$ cat config.mk
export PLATFORM = asap7
export DESIGN_NAME = btn_conditioner_flat
export DESIGN_NICKNAME = d
export VERILOG_FILES = /design/src/rtl/btn_conditioner_if.sv /design/src/rtl/btn_conditioner.sv /design/src/flat_wrapper.sv
export SDC_FILE = /design/constraint.sdc
export NUM_CORES = 1
export LEC_CHECK = 0
export ABC_AREA = 0
export BUFFER_PORTS_ARGS = -buffer_cell BUFx2_ASAP7_75t_R
export CORE_UTILIZATION = 48
export CORNER = TC
export CTS_BUF_LIST = BUFx16f_ASAP7_75t_R
export DETAILED_ROUTE_END_ITERATION = 8
export PLACE_DENSITY = 0.66
export SLEW_MARGIN = 20
export SYNTH_ARGS = -nofsm -noshare
export SYNTH_HDL_FRONTEND = slang
export SYNTH_SLANG_ARGS = --single-unit
$ cat constraint.sdc
# times in ps, capacitances in fF
create_clock -name sys_clk -period 1040 [get_ports sys_clk]
set_clock_uncertainty 20 [all_clocks]
set_input_delay 312 -clock sys_clk [delete_from_list [all_inputs] [get_ports sys_clk]]
set_output_delay 312 -clock sys_clk [all_outputs]
set_load 2 [all_outputs]
$ cat src/rtl/btn_conditioner_if.sv
// Button pad and conditioned-event bundle between the pads/consumers and btn_conditioner.
interface btn_conditioner_if #(
   parameter int unsigned N_BTN = 2
);
   logic [N_BTN-1:0] sys_btn_n;
   logic [N_BTN-1:0] btn_level;
   logic [N_BTN-1:0] btn_press;
   logic [N_BTN-1:0] btn_release;
   logic [N_BTN-1:0] btn_long;

   modport master (
      output sys_btn_n,
      input  btn_level,
      input  btn_press,
      input  btn_release,
      input  btn_long
   );

   modport slave (
      input  sys_btn_n,
      output btn_level,
      output btn_press,
      output btn_release,
      output btn_long
   );
endinterface

$ cat src/rtl/btn_conditioner.sv
// Push-button conditioner: synchronizes active-low pads, debounces them and emits
// single-cycle press/release/long-press events per channel.
module btn_conditioner #(
   parameter int unsigned N_BTN       = 2,
   parameter int unsigned DEB_CYCLES  = 270000,
   parameter int unsigned LONG_CYCLES = 27000000
) (
   input logic              sys_clk,
   input logic              sys_rst_n,
   btn_conditioner_if.slave btn
);
   localparam int unsigned CntMax = (DEB_CYCLES > LONG_CYCLES) ? DEB_CYCLES : LONG_CYCLES;
   localparam int unsigned CW = $clog2(CntMax + 1);
   localparam logic [CW-1:0] DebLast = CW'(DEB_CYCLES - 1);
   localparam logic [CW-1:0] LongMax = CW'(LONG_CYCLES);
   localparam logic [CW-1:0] CntOne  = CW'(1);

   typedef enum logic [1:0] {StIdle, StPressWait, StHeld, StReleaseWait} state_e;

   logic [N_BTN-1:0] level_vec, press_vec, release_vec, long_vec;

   for (genvar i = 0; i < N_BTN; i++) begin : g_ch
      logic          sync1_q, sync2_q, s;
      state_e        state_q, state_d;
      logic [CW-1:0] cnt_q, cnt_d;
      logic          level_q, level_d, press_q, press_d;
      logic          release_q, release_d, long_q, long_d;

      // Sync flops reset to the released pad level so a held button is seen as a fresh edge.
      always_ff @(posedge sys_clk or negedge sys_rst_n) begin
         if (!sys_rst_n) begin
            sync1_q   <= 1'b1;
            sync2_q   <= 1'b1;
            state_q   <= StIdle;
            cnt_q     <= '0;
            level_q   <= 1'b0;
            press_q   <= 1'b0;
            release_q <= 1'b0;
            long_q    <= 1'b0;
         end else begin
            sync1_q   <= btn.sys_btn_n[i];
            sync2_q   <= sync1_q;
            state_q   <= state_d;
            cnt_q     <= cnt_d;
            level_q   <= level_d;
            press_q   <= press_d;
            release_q <= release_d;
            long_q    <= long_d;
         end
      end

      assign s = ~sync2_q;

      always_comb begin
         state_d   = state_q;
         cnt_d     = cnt_q;
         level_d   = level_q;
         press_d   = 1'b0;
         release_d = 1'b0;
         long_d    = 1'b0;
         unique case (state_q)
            StIdle: begin
               if (s) begin
                  state_d = StPressWait;
                  cnt_d   = CntOne;
               end
            end
            StPressWait: begin
               if (!s) begin
                  state_d = StIdle;
                  cnt_d   = '0;
               end else if (cnt_q >= DebLast) begin
                  state_d = StHeld;
                  level_d = 1'b1;
                  press_d = 1'b1;
                  cnt_d   = '0;
               end else begin
                  cnt_d = cnt_q + CntOne;
               end
            end
            StHeld: begin
               if (!s) begin
                  state_d = StReleaseWait;
                  cnt_d   = CntOne;
               end else if (cnt_q < LongMax) begin
                  // Saturation at LongMax keeps the long pulse to one per hold.
                  cnt_d  = cnt_q + CntOne;
                  long_d = (cnt_q == LongMax - CntOne);
               end
            end
            StReleaseWait: begin
               if (s) begin
                  state_d = StHeld;
                  cnt_d   = '0;
               end else if (cnt_q >= DebLast) begin
                  state_d   = StIdle;
                  level_d   = 1'b0;
                  release_d = 1'b1;
                  cnt_d     = '0;
               end else begin
                  cnt_d = cnt_q + CntOne;
               end
            end
            default: begin
               state_d = StIdle;
               cnt_d   = '0;
            end
         endcase
      end

      assign level_vec[i]   = level_q;
      assign press_vec[i]   = press_q;
      assign release_vec[i] = release_q;
      assign long_vec[i]    = long_q;
   end

   assign btn.btn_level   = level_vec;
   assign btn.btn_press   = press_vec;
   assign btn.btn_release = release_vec;
   assign btn.btn_long    = long_vec;
endmodule
$ cat src/flat_wrapper.sv
// flat-port wrapper written by rule: the top's interface ports become plain ports
module btn_conditioner_flat 
#(
   parameter int unsigned N_BTN       = 2,
   parameter int unsigned DEB_CYCLES  = 270000,
   parameter int unsigned LONG_CYCLES = 27000000
)
  (sys_clk, sys_rst_n, btn_sys_btn_n, btn_btn_level, btn_btn_press, btn_btn_release, btn_btn_long);
  btn_conditioner_if #(.N_BTN(N_BTN)) btn_i ();
  input logic sys_clk;
  input logic sys_rst_n;
  input wire logic [$bits(btn_i.sys_btn_n)-1:0] btn_sys_btn_n;
  output wire logic [$bits(btn_i.btn_level)-1:0] btn_btn_level;
  output wire logic [$bits(btn_i.btn_press)-1:0] btn_btn_press;
  output wire logic [$bits(btn_i.btn_release)-1:0] btn_btn_release;
  output wire logic [$bits(btn_i.btn_long)-1:0] btn_btn_long;
  assign btn_i.sys_btn_n = btn_sys_btn_n;
  assign btn_btn_level = btn_i.btn_level;
  assign btn_btn_press = btn_i.btn_press;
  assign btn_btn_release = btn_i.btn_release;
  assign btn_btn_long = btn_i.btn_long;
  btn_conditioner #(.N_BTN(N_BTN), .DEB_CYCLES(DEB_CYCLES), .LONG_CYCLES(LONG_CYCLES)) u_core (.sys_clk(sys_clk), .sys_rst_n(sys_rst_n), .btn(btn_i));
endmodule
# Word-level counts from Yosys, hierarchy flattened
# Cells that the tools add are included.
# word_totals
in_bits	4
out_inout_bits	8
reg_bits	66
# op_classes
muxes	54
n_lt_le_gt_ge	4
addsub	2
n_eq_ne	26
reduce_logical	10
# ops
operator	n
$mux 25	12
$pmux 25 s4	2
$add 25x1->25 const B	2
$eq 25x25->1 const B	2
$ge 25x19->1 const B	2
$lt 25x25->1 const B	2
$mux 1	24
$mux 2	12
$ne 2x1->1 const B	8
$pmux 2 s4	2
$ne 3x1->1 const B	4
$reduce_and 5->1	2
$eq 2x2->1 const B	4
$ne 2x2->1 const B	4
$reduce_and 4->1	2
$ne 3x3->1 const B	2
$eq 2x1->1 const B	2
$logic_not 2->1	2
$pmux 1 s2	2
$reduce_and 2->1	2
$reduce_bool 2->1	2

# Depth between registers and ports, before layout
# depth
ltp_word	4
depth_mapped	9
ltp_nobuf	6

# Worst setup path before layout
# OpenSTA, ideal clock, no wires.
# synth_timing
path_type	reg2out
from	reg u_core.g_ch[0].level_q
to	out btn_btn_level[0]
slack_ps	622.7
arrival_ps	85.3
n_path_buf	1
stages_incl_launch_ff	3
required_ps	708.0
path_cell_list	DFFASRHQNx1 -> INVx1 -> BUFx2
# synth_lines
element	line	rtl
from (decl)	btn_conditioner.sv:26	logic level_q, level_d, press_q, press_d;
from (signal assigned)	btn_conditioner.sv:45	level_q <= level_d;
to (decl)	flat_wrapper.sv:13	output wire logic [$bits(btn_i.btn_level)-1:0] btn_btn_level;
# No word-level cell between the ends.

# Final worst setup path
# layout_timing
from	reg u_core.g_ch[1].level_q
to	out btn_btn_level[1]
# layout_lines
element	line
from (decl)	btn_conditioner.sv:26
from (signal assigned)	btn_conditioner.sv:45
# No word-level cell between the ends.

==> flow_results.org <==
** STA
- Final cycle utilization of the critical path :: 45.1%
- The hold violation count in the final report was 0.
- Timing would allow up to 2.13 GHz.
- Setup repair after global routing left no endpoint under its margin.
- Counting I/O delays and the setup requirement, the final critical path takes 469 ps.
- Transition time at the pin with the least slew margin :: between 150 and 200 ps
- Measured against its own limit, the worst slew margin works out to about 38%.
- Setup total negative slack on the finished layout was measured at 0 ps.
- Setup violations remaining at the end of the flow were counted as 0.
- The number of pins exceeding their max-slew limit in the final report came to 0.

** Setup path
- Element type at the critical path start :: flop
- Broken down by cell family, the worst path's largest delay share belongs to flip-flops.
- Walking the worst path, the cells encountered are INVx1 -> BUFx2.
- Arrival time of data at the critical path endpoint :: 137 ps
- Number of buffer and inverter stages on the critical path :: 2
- Critical path's slowest cell :: DFFASRHQNx1_ASAP7_75t_R
- Data on the critical path is required at its endpoint by 708 ps.
- Delay of the slowest critical-path stage :: 53 ps
- Critical path class :: reg2out
- Along the worst path, the maximum fanout reaches 2.
- The worst setup path is captured at a primary output.

** Clock tree
- Clock slew seen by the registers of the worst setup and hold paths :: 11 ps
- Count of buffers added by post-CTS timing repair for setup :: 0
- Quantity of gates resized following cts :: 0
- Cell chosen for the clock root :: BUFx16f_ASAP7_75t_R
- The number of clock buffers added by TritonCTS is 9.
- Maximum buffer depth of the clock tree :: 2
- Worst-skew pair later-pin latency :: 48 ps
- TritonCTS built the clock tree.
- Number of buffers inserted for hold repair after clock tree synthesis :: 0
- H-tree Lvls :: 3
- Number of clock sinks seen by CTS :: 66

** GRT
- After global routing the overflow that remains totals 0.
- First-pass GRT wire length :: 1780 µm
- The number of global-route vias before repair was 3702.
- Largest net degree at the start of global routing :: 67
- Global routing used under 10% of the available tracks.

** Placement
- Port-buffer cells :: 11
- Cell count after placement :: between 500 and 600
- Hpwl dp :: 758 µm
- The congestion estimate from routability-driven global placement came to 0.536.

** Floorplan
- From bottom edge to top edge, the die measures between 10 and 15 µm.
- The region available for standard cell placement spans 119 µm².
- The die covers 171 µm².
- For this configuration, the core starts out at a cell density of 49.6%.
- 12 I/O pins were placed.
- The initialized floorplan defines 40 standard-cell rows.
- The die is between 10 and 15 µm wide.

** Pwr
- In this run the power density over the cells is 3090 nW/µm².
- Sequential cells account for 27.6% of the total power.
- Internal Pwr Total :: 0.000130 W
- For this design the static power due to leakage is between 40 and 50 nW.
- Combinational share of power :: 26.6%
- The worst-case IR drop observed on VDD is 2.03 mV.
- In this run switching power makes up 36.5% of total power.
- Clock group share of total power :: a little under half
- Net load switching power :: 0.0000748 W

** Final layout
- Number of antenna repair diodes :: 0
- Post-layout util :: a little under three fifths
- In the final layout, flip-flops and latches occupy 25.0 µm².
- The area growth from synthesis to layout is 12.3%.
- Filler instances :: 627
- The top cell types in the final layout, fill and taps aside, are DFFASRHQNx1_ASAP7_75t_R, TIEHIx1_ASAP7_75t_R, INVx1_ASAP7_75t_R.
- In the final design database the tool counted 501 nets.
- Fraction of layout instances using a drive strength above 1 :: 19.5%
- Multi-input logic area :: 29.3 µm²
- Layout Cells excl Fill :: 582

** Synth
- For this run, the number of Yosys warnings is 1.
- Cell variety after synth :: 34
- Summing every instance area after synthesis gives 59.0 µm².
- Sequential share of the synthesized area :: 42.4%
- Mapped Avg Cell Area :: 0.135 µm²
- Post-Syn Instances :: 437
- Flops & latches, synth :: 66

** Hold path
- The min-delay analysis places its worst path in the category reg2reg.

** Detailed routing
- Average vias per placed instance :: 7.30
- The first detailed-routing pass took 3 iterations.
- Antenna Nets Post-Route :: 0
- Detailed-route wire length :: approximately 1100 µm
- Detailed-route DRC error count :: 0
- Routed via count :: around 4.3k
- Detailed router's first-iteration violation count :: 99
- Average detailed-routed wire length per instance :: about 1.9 µm

** Job
- The tool flagged a number of max-cap violations equal to 0.

** Status
- The flow ran to the end, and the final reports show no timing, DRC or antenna violations.
-- cells by family (layout without fill, tap and decap cells) --
kind of cell | count (synthesis) | in the layout | synth area share, %
AO/OA/AOI/OAI | 115 | 115 | 22.5
XOR/XNOR | 3 | 3 | 0.815
buffers and inverters | 89 | 89 | 8.00
flip-flops | 66 | 66 | 42.4
other | 1 | 66 | 0.0741
AND/OR/NAND/NOR | 163 | 163 | 26.2
-- worst register-to-register path, stage delays in order (launching register included) --
cell and delay (ps):
DFFASRHQNx1_ASAP7_75t_R 91, OR5x1_ASAP7_75t_R 72, OR3x1_ASAP7_75t_R 69, OR3x1_ASAP7_75t_R 49
OR5x1_ASAP7_75t_R 55, OR4x1_ASAP7_75t_R 43, OAI21x1_ASAP7_75t_R 10
-- routing by layer --
metal / GRT usage [%] / vias to the layer above / wire (µm)
M1: - / 1617 / -
M2: 21.5 / 2364 / 458
M3: 14.3 / 255 / 496
M4: 2.18 / 14 / 105
M5: 2.62 / 0 / 20
M6: 0 / 0 / 0
M7: 0 / - / 0
-- sequential cells by signal, summed over array words and instances, names as in the netlist --
register	flops
u_core.g_ch.cnt_q	50
u_core.g_ch.state_q	4
u_core.g_ch.level_q	2
u_core.g_ch.long_q	2
u_core.g_ch.press_q	2
u_core.g_ch.release_q	2
u_core.g_ch.sync1_q	2
u_core.g_ch.sync2_q	2
-- power by group through the flow --
| stage | Combinational, W | Clock [W] | Sequential [W] |
|---|---|---|---|
| after floorplan | 0.0000534 | 0 | 0.0000529 |
| after detailed placement | 0.0000543 | 0 | 0.0000573 |
| after CTS | 0.0000544 | 0.0000945 | 0.0000565 |
| after global routing | 0.0000576 | 0.0000978 | 0.0000571 |
| after global placement | 0.0000537 | 0 | 0.0000571 |
| final | 0.0000544 | 0.0000937 | 0.0000566 |
-- final cells by class --
cell class | instances | area share [%]
clock inverter | 7 | 0.572
inverter | 61 | 4.02
timing repair buffer | 12 | 1.34
tie | 66 | 4.35
clock buffer | 9 | 4.35
multi-input combinational | 281 | 44.1
sequential | 66 | 37.7
tap | 80 | 3.52
-- worst paths after layout --
kind / start / end / slack, ps / depth (start not counted)
worst min register to register: u_core.g_ch[0].sync1_q$_DFF_PN1_ / u_core.g_ch[0].sync2_q$_DFF_PN1_ / 27 / 1
max in group asynchronous: sys_rst_n / u_core.g_ch[0].sync2_q$_DFF_PN1_ / 618 / 2
min in group asynchronous: sys_rst_n / u_core.g_ch[0].cnt_q[14]$_DFFE_PN0P_ / 293 / 2
worst max register to register: u_core.g_ch[0].cnt_q[0]$_DFFE_PN0P_ / u_core.g_ch[0].cnt_q[20]$_DFFE_PN0P_ / 609 / 6
worst min-delay path: u_core.g_ch[0].sync1_q$_DFF_PN1_ / u_core.g_ch[0].sync2_q$_DFF_PN1_ / 27 / 1
worst max-delay path: u_core.g_ch[1].level_q$_DFFE_PN0P_ / btn_btn_level[1] / 571 / 2
-- through the flow --
stage | setup WS (ps) | hold WS [ps] | area, µm² | total power [W]
3_5_place_dp | 569 | 26.9 | 63.1 | 0.000112
6_report | 571 | 26.8 | 66.3 | 0.000205
3_3_place_gp | 569 | 26.9 | 63.1 | 0.000111
2_1_floorplan | 623 | 26.6 | 61.9 | 0.000106
4_1_cts | 568 | 26.6 | 66.3 | 0.000205
5_1_grt | 565 | 27.8 | 66.3 | 0.000213
-- cell usage after synthesis --
cell type	n	area [µm²]
AND5x1_ASAP7_75t_R	3	0.350
TIEHIx1_ASAP7_75t_R	1	0.0437
AND2x2_ASAP7_75t_R	16	1.40
NOR2x1_ASAP7_75t_R	14	1.22
OA33x2_ASAP7_75t_R	1	0.146
AOI211x1_ASAP7_75t_R	1	0.175
INVx1_ASAP7_75t_R	61	2.67
XNOR2x2_ASAP7_75t_R	1	0.160
AO221x1_ASAP7_75t_R	2	0.292
OA22x2_ASAP7_75t_R	2	0.292
AO32x1_ASAP7_75t_R	2	0.233
OAI21x1_ASAP7_75t_R	23	2.68
AOI221x1_ASAP7_75t_R	1	0.204
OA21x2_ASAP7_75t_R	15	1.53
OR3x1_ASAP7_75t_R	25	2.19
AO211x2_ASAP7_75t_R	1	0.233
BUFx2_ASAP7_75t_R	27	1.97
OR5x1_ASAP7_75t_R	18	2.10
DFFASRHQNx1_ASAP7_75t_R	66	25.0
AOI22x1_ASAP7_75t_R	2	0.292
AND3x1_ASAP7_75t_R	24	2.10
OR4x1_ASAP7_75t_R	21	2.14
XOR2x2_ASAP7_75t_R	2	0.321
AO21x1_ASAP7_75t_R	33	2.89
AND4x1_ASAP7_75t_R	13	1.33
AOI21x1_ASAP7_75t_R	10	1.17
AO31x2_ASAP7_75t_R	4	0.933
OR2x2_ASAP7_75t_R	16	1.40
OA211x2_ASAP7_75t_R	13	1.52
OR4x2_ASAP7_75t_R	1	0.117
NAND2x1_ASAP7_75t_R	11	0.962
BUFx3_ASAP7_75t_R	1	0.0875
NOR3x1_ASAP7_75t_R	1	0.160
OAI22x1_ASAP7_75t_R	5	0.729
(Power assumes the default switching activity.)
